File: src/rtl/pme_irq_ctrl.sv
// PME wake/SCI interrupt manager: sticky status, saturating event count, and an
// assert/holdoff FSM driving active-low pme_irq_n. Optional timeout via PME_IRQ_TIMEOUT_EN.
module pme_irq_ctrl #(
    parameter int CNT_W         = 8,
    parameter int TIMEOUT_TICKS = 16,
    parameter int HOLDOFF_TICKS = 4
) (
    input  logic             clk,
    input  logic             pgoodaux,
    input  logic             t1ms_tick,
    input  logic             pme_event_pls,
    input  logic             db_pme_source_all,
    input  logic             irq_en,
    input  logic             status_w1c,
    input  logic             irq_ack,
    output logic             pme_irq_n,
    output logic             pme_status,
    output logic             pme_pending,
    output logic [CNT_W-1:0] pme_evt_cnt,
    output logic             pme_timeout_err
);

    localparam int MAX_TICKS = (TIMEOUT_TICKS > HOLDOFF_TICKS) ? TIMEOUT_TICKS : HOLDOFF_TICKS;
    localparam int TICK_W    = (MAX_TICKS > 1) ? $clog2(MAX_TICKS) : 1;

    typedef enum logic [1:0] {
        IDLE    = 2'd0,
        ASSERT  = 2'd1,
        HOLDOFF = 2'd2
    } state_t;

    state_t            state, state_nxt;
    logic [TICK_W-1:0] tick_cnt;
    logic              ack_take;
    logic              holdoff_done;
    logic              retrig;
`ifdef PME_IRQ_TIMEOUT_EN
    logic              timeout_hit;
`endif

    // Priority inside ASSERT: irq_en low, then ack, then timeout.
    always_comb begin
        state_nxt    = state;
        ack_take     = 1'b0;
        holdoff_done = 1'b0;
`ifdef PME_IRQ_TIMEOUT_EN
        timeout_hit  = 1'b0;
`endif
        case (state)
            IDLE: begin
                if (pme_pending && irq_en) state_nxt = ASSERT;
            end
            ASSERT: begin
                if (!irq_en) begin
                    state_nxt = IDLE;
                end else if (irq_ack) begin
                    ack_take  = 1'b1;
                    state_nxt = HOLDOFF;
                end
`ifdef PME_IRQ_TIMEOUT_EN
                else if (t1ms_tick && tick_cnt == TICK_W'(TIMEOUT_TICKS - 1)) begin
                    timeout_hit = 1'b1;
                    state_nxt   = HOLDOFF;
                end
`endif
            end
            HOLDOFF: begin
                if (t1ms_tick && tick_cnt == TICK_W'(HOLDOFF_TICKS - 1)) begin
                    holdoff_done = 1'b1;
                    state_nxt    = IDLE;
                end
            end
            default: state_nxt = IDLE;
        endcase
    end

    // A source still held high when holdoff ends re-arms the request.
    assign retrig = holdoff_done & db_pme_source_all;

    always_ff @(posedge clk or negedge pgoodaux) begin
        if (!pgoodaux) begin
            state     <= IDLE;
            pme_irq_n <= 1'b1;
            tick_cnt  <= '0;
        end else begin
            state     <= state_nxt;
            pme_irq_n <= (state_nxt != ASSERT);
            if (state_nxt != state) begin
                tick_cnt <= '0;
            end else if (t1ms_tick && state != IDLE) begin
                tick_cnt <= tick_cnt + 1'b1;
            end
        end
    end

    always_ff @(posedge clk or negedge pgoodaux) begin
        if (!pgoodaux) begin
            pme_pending <= 1'b0;
            pme_status  <= 1'b0;
            pme_evt_cnt <= '0;
        end else begin
            if (pme_event_pls || retrig) begin
                pme_pending <= 1'b1;
            end else if (ack_take || status_w1c) begin
                pme_pending <= 1'b0;
            end
            if (pme_event_pls) begin
                pme_status <= 1'b1;
            end else if (status_w1c) begin
                pme_status <= 1'b0;
            end
            if (status_w1c) begin
                pme_evt_cnt <= {{(CNT_W-1){1'b0}}, pme_event_pls};
            end else if (pme_event_pls && !(&pme_evt_cnt)) begin
                pme_evt_cnt <= pme_evt_cnt + 1'b1;
            end
        end
    end

`ifdef PME_IRQ_TIMEOUT_EN
    always_ff @(posedge clk or negedge pgoodaux) begin
        if (!pgoodaux) begin
            pme_timeout_err <= 1'b0;
        end else if (timeout_hit) begin
            pme_timeout_err <= 1'b1;
        end else if (status_w1c) begin
            pme_timeout_err <= 1'b0;
        end
    end
`else
    assign pme_timeout_err = 1'b0;
`endif

endmodule

File: config.mk
export PLATFORM = asap7
export DESIGN_NAME = pme_irq_ctrl
export DESIGN_NICKNAME = d
export VERILOG_FILES = /design/src/rtl/pme_irq_ctrl.sv
export SDC_FILE = /design/constraint.sdc
export NUM_CORES = 1
export LEC_CHECK = 0
export BUFFER_PORTS_ARGS = -buffer_cell BUFx2_ASAP7_75t_R
export CORE_MARGIN = 2
export CORE_UTILIZATION = 45
export CORNER = WC
export DETAILED_ROUTE_END_ITERATION = 7
export GPL_ROUTABILITY_DRIVEN = 0
export PLACE_DENSITY_LB_ADDON = 0.1
export SLEW_MARGIN = 20
export SYNTH_ARGS = -nofsm -noshare
export SYNTH_HDL_FRONTEND = slang
export SYNTH_SLANG_ARGS = --single-unit
File: constraint.sdc
# times in ps, capacitances in fF
create_clock -name clk -period 440 [get_ports clk]
set_input_delay 22 -clock clk [delete_from_list [all_inputs] [get_ports clk]]
set_output_delay 22 -clock clk [all_outputs]
set_load 0.5 [all_outputs]
==> results of run 1 <==
==> area by class of cell <==
cell class,instances,area share (%)
tie,18,4.58
clock buffer,4,1.70
tap,38,6.45
inverter,19,4.84
sequential,17,37.5
multi-input combinational,55,33.4
timing repair buffer,27,11.5
==> placed cells by master (no fill, tap or decap), drive strengths merged <==
| master | instances |
|---|---|
| BUF | 31 |
| INV | 19 |
| DFFASRHQN | 17 |
| TIEHI | 17 |
| OA21 | 6 |
| NAND2 | 5 |
| OR3 | 5 |
| OAI21 | 5 |
| AO21 | 4 |
| OR4 | 4 |
| OA211 | 4 |
| AND3 | 4 |
| NOR2 | 3 |
| OR2 | 3 |
| OR5 | 3 |
| AOI21 | 2 |
| AND2 | 2 |
| XOR2 | 2 |
| AND4 | 1 |
| XNOR2 | 1 |
| NOR3 | 1 |
| TIELO | 1 |
==> state kept, by name, summed over array words and instances, names as in the netlist <==
name,flops
state,2
pme_irq_n,1
tick_cnt,4
pme_status,1
pme_pending,1
pme_evt_cnt,8
==> how the worst max path moves through the flow <==
| stage | from | slack [ps] | end | cells after the start |
|---|---|---|---|---|
| CTS | pme_evt_cnt[1] | 57 | pme_evt_cnt[2] | 4 |
| finish | pme_evt_cnt[1] | 56 | pme_evt_cnt[2] | 4 |
| floorplan | pme_evt_cnt[0] | 63 | pme_evt_cnt[6] | 5 |
| detailed placement | pme_evt_cnt[1] | 61 | pme_evt_cnt[6] | 4 |
| global placement | pme_evt_cnt[1] | 65 | pme_evt_cnt[2] | 4 |
| global route | pme_evt_cnt[1] | 46 | pme_evt_cnt[2] | 4 |
==> layer usage <==
metal / vias to the layer above / GRT usage [%]
M1: 387 / -
M2: 526 / 7.29
M3: 62 / 6.48
M4: 14 / 1.99
M5: 0 / 1.79
M6: 0 / 0
M7: - / 0
==> power by group through the flow <==
stage | clock network [mW] | registers, mW | logic (mW)
after floorplan | 0 | 0.0344 | 0.0169
after global placement | 0 | 0.0347 | 0.0209
after detailed placement | 0 | 0.0348 | 0.0211
after CTS | 0.0188 | 0.0339 | 0.0221
after global routing | 0.0198 | 0.0342 | 0.0233
final | 0.0182 | 0.0339 | 0.0219
==> synthesized netlist by cell type (all sizes together) <==
library cell / instances
OR5: 3
XOR2: 2
NOR2: 3
AND4: 1
NOR3: 1
OR2: 3
TIEHI: 1
AOI21: 2
OA21: 6
NAND2: 5
TIELO: 1
OR4: 4
OR3: 5
INV: 19
AND3: 4
AO21: 4
OAI21: 5
XNOR2: 1
OA211: 4
DFFASRHQN: 17
AND2: 2
BUF: 5
==> cell families (layout without fill, tap and decap cells) <==
logic type	after synthesis	in the layout	synth area share (%)
buf+inv	24	50	9.36
simple gates	31	31	22.3
other cells	2	18	0.646
compound gates	21	21	16.6
flops	17	17	47.6
xor+xnor	3	3	3.55
==> worst register-to-register path: stages (launching register included) <==
cell and delay, ps:
DFFASRHQNx1 122, OR4x1 94, OA211x2 71, XNOR2x2 48, AND2x2 28
==> repair_timing <==
action | 4_1_cts | 5_1_grt
hold endpoints to repair | 22 | 0
setup buffers | 0 | 0
hold buffers | 7 | 0
==> flow_summary.toml, run 1 <==
[status]
outcome = "finished clean"

[sta]
rsz0062_at_grt = "no"
tns_ps = 0
clock_skew_ps = 5.90
clock.fmax_ghz = 2.60
slew_violations = 0
period_share_pct = 87.3
relSlewSlack_pct = 63.6
final-hold-violation-count = 0
finalSetupViolations = 0
layout_setup_ws_ps = 55.7
worst_pin_slew_ps = 117
fin_crit_ps = 384
whs_ps = 5.43

[route]
firstDrtPassIters = 2
avgRoutedWirePerCell_um = 1.37
ant_nets = 0
drt-m2-wl_um = 89
dr_wl_m4_um = 29
wl_um = 243
dr.max_layer_used = "M5"
wl_m3_um = 110
viasPerCell = 5.56
drc = 0
drtIter0Drc = 24
vias = 989

[clocking]
path_clk_slew_ps = 47
insertion_delay_ps = 66
cts_tree = "done"
htreeDepth = 1
cts_max_path_buffers = 2
cts_resized = 0
cts_inserted_buffers = 3
clock_sinks = 17
cts-root-buf = "BUFx2"

[setup_path]
rrSetupSlack_ps = 56
cp_num_buf_inv = 0
endpoint_kind = "register"
r2r_end = "pme_evt_cnt[2]"
arrival_ps = 430
r2r_cells = 4
critPathLaunchType = "register"
worstReg2RegStart = "pme_evt_cnt[1]"
worst-setup-path-type = "reg2reg"
crit_slowest_cell = "DFFASRHQNx1"
crit_required_ps = 485
cpPeakStageDelay_ps = 122
crit_family = "flip-flops"
cp_max_fo = 7
path_cells = "OR4x1, OA211x2, XNOR2x2, AND2x2"

[logic_synthesis]
synth_area_um2 = 13.5
synth_cell_type_count = 26
yosysSeqAreaShare_pct = 47.6
synth_top_area_share_pct = 47.6
ys_seq_elements = 17
netlist_top_cells_area = "DFFASRHQNx1, INVx1, OA21x2"
netlist_instances = 98
yosys_warnings = 1
avgSynthCellArea_um2 = 0.138
synth_top_area_cell = "DFFASRHQNx1"

[pwr]
power.share.clock_pct = 24.6
power_uw = 74.0
swShare_pct = 35.1
powerDensity_nw_per_um2 = 4310
intPower_uw = 47.8
power_switching_uw = 26.0
combPwrFrac_pct = 29.6
vdd_drop_max_uv = 2430
power_frac_seq_pct = 45.8
leakagePower_nw = 165

[global_routing]
grt_pass1_vias = 954
grt_start_max_net_pins = 18
globalRouteOverflowTotal = 0
grt_usage_pct = 3.56
grt_pass1_wl_um = 414

[placement]
post-dp-hpwl_um = 194
portBuffers = 18
dp_cells = 167
pre_cts_slack_ps = 60.6
dpl_cell_area_um2 = 16.4

[layout]
fin_area_um2 = 17.2
multiInputGateArea_um2 = 5.74
final_nets = 149
drive_gt1_share_pct = 37.1
finalNonFillerCells = 178
nFillCells = 150
seq_area_um2 = 6.44
antennaDiodeCount = 0
area_delta_synth_final_pct = 26.8
finish.utilization_pct = 62.0

[floorplanning]
die_h_um = 9.49
num_io_pins = 20
initial_core_util_pct = 48.9
fp.dieW_um = 9.49
core_um2 = 27.7
dieArea_um2 = 90.0
fp-row-count = 19

[job]
drv_cap = 0

[min_path]
hold_path_class = "in2async"
(Power assumes the default switching activity.)
==> run 2, diff against run 1 <==
--- a/config.mk
+++ b/config.mk
@@ -5,6 +5,7 @@
 export SDC_FILE = /design/constraint.sdc
 export NUM_CORES = 1
 export LEC_CHECK = 0
+export ABC_AREA = 1
 export BUFFER_PORTS_ARGS = -buffer_cell BUFx2_ASAP7_75t_R
 export CORE_MARGIN = 2
 export CORE_UTILIZATION = 45
@@ -16,3 +17,4 @@
 export SYNTH_ARGS = -nofsm -noshare
 export SYNTH_HDL_FRONTEND = slang
 export SYNTH_SLANG_ARGS = --single-unit
+export TNS_END_PERCENT = 5
==> flow_summary.toml, run 2 <==
[floorplanning]
initial_core_util_pct = 47.3
dieArea_um2 = 97.9
num_io_pins = 20
die_h_um = 9.89
fp-row-count = 21
core_um2 = 33.1
fp.dieW_um = 9.89

[pwr]
swShare_pct = 37.0
leakagePower_nw = 183
combPwrFrac_pct = 32.3
power_frac_seq_pct = 41.1
power_switching_uw = 33.9
power.share.clock_pct = 26.6
powerDensity_nw_per_um2 = 4720
intPower_uw = 57.5
vdd_drop_max_uv = 3230
power_uw = 91.7

[global_routing]
globalRouteOverflowTotal = 0
grt_pass1_vias = 974
grt_pass1_wl_um = 449
grt_start_max_net_pins = 18
grt_usage_pct = 3.48

[placement]
dp_cells = 190
dpl_cell_area_um2 = 18.7
pre_cts_slack_ps = 45.3
post-dp-hpwl_um = 220
portBuffers = 18

[clocking]
path_clk_slew_ps = 48
cts_tree = "done"
insertion_delay_ps = 66
cts_resized = 0
ctsHoldBuffers = 4
cts-root-buf = "BUFx2"
cts_max_path_buffers = 2
clock_sinks = 17
post-cts-setup-buffer-count = 0
cts_inserted_buffers = 3
htreeDepth = 1

[route]
wl_m3_um = 126
vias = 1027
drtIter0Drc = 6
dr_wl_m4_um = 20
firstDrtPassIters = 2
drc = 0
drt-m2-wl_um = 108
ant_nets = 0
avgRoutedWirePerCell_um = 1.35
wl_um = 268
viasPerCell = 5.19

[layout]
seq_area_um2 = 6.44
antennaDiodeCount = 0
largest_register_ff_count = 8
largest_register = "pme_evt_cnt"
finalNonFillerCells = 198
area_delta_synth_final_pct = 24.3
fin_area_um2 = 19.4
final_nets = 165
mostFrequentLayoutCells = "BUFx2, INVx1, NAND2x1, DFFASRHQNx1, TIEHIx1"
drive_gt1_share_pct = 30.8
multiInputGateArea_um2 = 7.80
nFillCells = 185
finish.utilization_pct = 58.8
reg.largest.list = "pme_evt_cnt (8), tick_cnt (4), state (2)"
final_common_cell = "BUFx2"

[logic_synthesis]
synth_top_area_cell = "DFFASRHQNx1"
yosysSeqAreaShare_pct = 41.2
synthFlopType = "DFFASRHQNx1"
ys_seq_elements = 17
avgSynthCellArea_um2 = 0.135
synth_top_area_share_pct = 41.2
yosys_warnings = 1
synth_area_um2 = 15.6
netlist_top_cells_area = "DFFASRHQNx1, NAND2x1, NOR2x1"
async_flop_share_pct = 100
synth_cell_type_count = 26
synth_common_cells = "INVx1, NAND2x1, DFFASRHQNx1"
netlist_instances = 116

[sta]
relSlewSlack_pct = 61.4
whs_ps = 5.53
clock_skew_ps = 5.50
layout_setup_ws_ps = 44.9
finalSetupViolations = 0
worst_pin_slew_ps = 124
tns_ps = 0
final-hold-violation-count = 0
period_share_pct = 89.8
clock.fmax_ghz = 2.53
slew_violations = 0
fin_crit_ps = 395
rsz0062_at_grt = "no"

[min_path]
hold_path_class = "in2async"

[setup_path]
endpoint_kind = "register"
cp_max_fo = 7
crit_required_ps = 484
arrival_ps = 440
critPathLaunchType = "register"
worst-setup-path-type = "reg2reg"

[status]
outcome = "finished clean"

[job]
drv_cap = 0
-- run 2: final cells by class --
cell class / count / area share (%)
well taps: 42 / 6.30
inverters: 24 / 5.93
tie cells: 18 / 4.05
clock buffers: 4 / 2.18
flip-flops and latches: 17 / 33.2
repair buffers: 22 / 8.25
multi-input cells: 71 / 40.1
-- run 2: worst max-delay path: stages, from the launching register on --
cell and delay [ps]:
DFFASRHQNx1 135, NOR3x2 54, NAND3x2 34, NOR3x1 29, AOI21x1 67, NAND2x1 28, NAND2x1 25
-- run 2: worst paths after layout --
| check | start | to | slack (ps) | cells past startpoint |
|---|---|---|---|---|
| setup / recovery | pme_evt_cnt[0] | pme_evt_cnt[4] | 45 | 6 |
| max in group asynchronous | pgoodaux | pme_irq_n | 365 | 3 |
| min in group clk | pme_event_pls | pme_status | 8 | 3 |
| hold reg to reg | pme_evt_cnt[6] | pme_evt_cnt[6] | 94 | 1 |
| setup reg to reg | pme_evt_cnt[0] | pme_evt_cnt[4] | 45 | 6 |
| hold / removal | pgoodaux | pme_evt_cnt[2] | 6 | 3 |
-- run 2: cells by family after synthesis --
family                    Yosys count  synth area share, %
and+or+nand+nor                    49                 33.6
buffers and inverters              26                 8.30
AOI/OAI and AO/OA                  18                 12.2
DFF                                17                 41.2
xor gates and xnor gates            4                 4.10
other                               2                0.560
-- run 2: layer usage --
layer | GRT usage (%) | vias up | part of all wire [%]
M7 | 0 | - | 0
M6 | 0 | 0 | 0
M5 | 1.42 | 0 | 4.9
M4 | 1.39 | 15 | 7.5
M3 | 6.43 | 40 | 47
M2 | 7.86 | 559 | 40
M1 | - | 413 | -
-- run 2: power by group through the flow --
stage / clock network, mW / registers (mW) / logic [mW]
4_1_cts: 0.0253 / 0.0378 / 0.0299
6_report: 0.0244 / 0.0377 / 0.0296
2_1_floorplan: 0 / 0.0377 / 0.0242
3_3_place_gp: 0 / 0.0384 / 0.0291
3_5_place_dp: 0 / 0.0386 / 0.0294
5_1_grt: 0.0265 / 0.0381 / 0.0314
==> run 3, diff against run 2 <==
--- a/config.mk
+++ b/config.mk
@@ -7,7 +7,7 @@
 export LEC_CHECK = 0
 export ABC_AREA = 1
 export BUFFER_PORTS_ARGS = -buffer_cell BUFx2_ASAP7_75t_R
-export CORE_MARGIN = 2
+export CORE_MARGIN = 1
 export CORE_UTILIZATION = 45
 export CORNER = WC
 export DETAILED_ROUTE_END_ITERATION = 7
==> flow_summary.toml, run 3 (synthesis results as in run 2) <==
[layout]
final_common_cell = "BUFx2"
antennaDiodeCount = 0
largest_register_ff_count = 8
final_nets = 165
drive_gt1_share_pct = 30.8
area_delta_synth_final_pct = 24.3
largest_register = "pme_evt_cnt"
reg.largest.list = "pme_evt_cnt (8), tick_cnt (4), state (2)"
nFillCells = 188
mostFrequentLayoutCells = "BUFx2, INVx1, NAND2x1, DFFASRHQNx1, TIEHIx1"
fin_area_um2 = 19.4
finalNonFillerCells = 198

[route]
ant_nets = 0
firstDrtPassIters = 2
drc = 0
drtIter0Drc = 14
drt-m2-wl_um = 100
dr_wl_m4_um = 21
viasPerCell = 5.25
wl_m3_um = 125
avgRoutedWirePerCell_um = 1.31
vias = 1040
wl_um = 259

[clocking]
htreeDepth = 1
cts_max_path_buffers = 2
cts-root-buf = "BUFx2"
insertion_delay_ps = 68
clock_sinks = 17
path_clk_slew_ps = 50
cts_tree = "done"
cts_resized = 0
cts_inserted_buffers = 3

[floorplanning]
initial_core_util_pct = 47.3
core_um2 = 33.1
die_h_um = 7.89
dieArea_um2 = 62.3
fp-row-count = 21
num_io_pins = 20
fp.dieW_um = 7.89

[global_routing]
grt_start_max_net_pins = 18
globalRouteOverflowTotal = 0
grt_usage_pct = 5.70
grt_pass1_wl_um = 433
grt_pass1_vias = 1046

[setup_path]
worst-setup-path-type = "reg2reg"
endpoint_kind = "register"
arrival_ps = 448
cp_max_fo = 7
critPathLaunchType = "register"
path_cells = "NOR3x2, NAND3x2, NOR3x1, AOI21x1, NAND2x1, NAND2x1"
r2r_cells = 6
cpPeakStageDelay_ps = 136
crit_required_ps = 480
crit_slowest_cell = "DFFASRHQNx1"
cp_common_cell = "NAND2x1"

[sta]
fin_crit_ps = 408
clock_skew_ps = 5.41
rsz0062_at_grt = "no"
finalSetupViolations = 0
final-hold-violation-count = 0
period_share_pct = 92.8
worst_pin_slew_ps = 123
relSlewSlack_pct = 61.4
clock.fmax_ghz = 2.45
tns_ps = 0
slew_violations = 0

[placement]
post-dp-hpwl_um = 203
dp_cells = 190
dpl_cell_area_um2 = 18.7
portBuffers = 18

[min_path]
hold_path_class = "in2async"

[job]
drv_cap = 0

[pwr]
vdd_drop_max_uv = 3370
power_uw = 92.0
leakagePower_nw = 183
powerDensity_nw_per_um2 = 4730

[status]
outcome = "finished clean"
## run 3: cell counts in the layout (fill, tap and decap cells not counted)
Identical to the previous run, type by type.
## run 3: power breakdown
group | switching, mW | internal [mW] | total, mW | leakage, nW
registers | 0.00581 | 0.0317 | 0.0375 | 35.2
clock network | 0.0120 | 0.0129 | 0.0249 | 7.07
logic | 0.0165 | 0.0129 | 0.0295 | 141
total | 0.0343 | 0.0575 | 0.0920 | 183
## run 3: final cells by class
cell class / count / area (um^2) / share of cell area [%]
repair buffers: 22 / 1.60 / 8.25
inverters: 24 / 1.15 / 5.93
clock buffers: 4 / 0.423 / 2.18
flip-flops and latches: 17 / 6.44 / 33.2
tie cells: 18 / 0.787 / 4.05
multi-input cells: 71 / 7.80 / 40.1
well taps: 42 / 1.22 / 6.30
## run 3: repair_timing
action	in CTS	in global routing
setup buffers	0	0
endpoints found under the hold margin	21	0
hold buffers	4	0
## run 3: final timing paths
path | from | to | slack [ps]
worst max-delay path | pme_evt_cnt[0] | pme_evt_cnt[5] | 32
max in group asynchronous | pgoodaux | pme_irq_n | 369
worst min register to register | pme_evt_cnt[6] | pme_evt_cnt[6] | 94
worst min-delay path | pgoodaux | pme_status | 4
worst max register to register | pme_evt_cnt[0] | pme_evt_cnt[5] | 32
min in group clk | pme_event_pls | pme_status | 7
## run 3: worst max-delay path, delay by kind of cell, from the launching register on
kind | cells | cell delay (ps)
flops | 1 | 136
simple gates | 5 | 176
compound gates | 1 | 67
## run 3: per-stage QoR
stage / worst slack (ps) / hold slack, ps / utilization, %
6_report: 31.5 / 4.18 / 58.8
4_1_cts: 31.1 / 4.70 / 58.8
5_1_grt: 14.2 / 2.67 / 58.8
3_3_place_gp: 48.8 / 46.1 / 56.6
3_5_place_dp: 40.0 / 46.6 / 56.6
2_1_floorplan: 66.1 / -20.8 / -
## run 3: per-layer routing
metal,GRT usage (%),part of all wire [%],vias to the layer above
M1,-,-,413
M2,12.5,39,562
M3,10.9,48,50
M4,2.43,8.1,15
M5,2.23,4.6,0
M6,0,0,0
M7,0,0,-
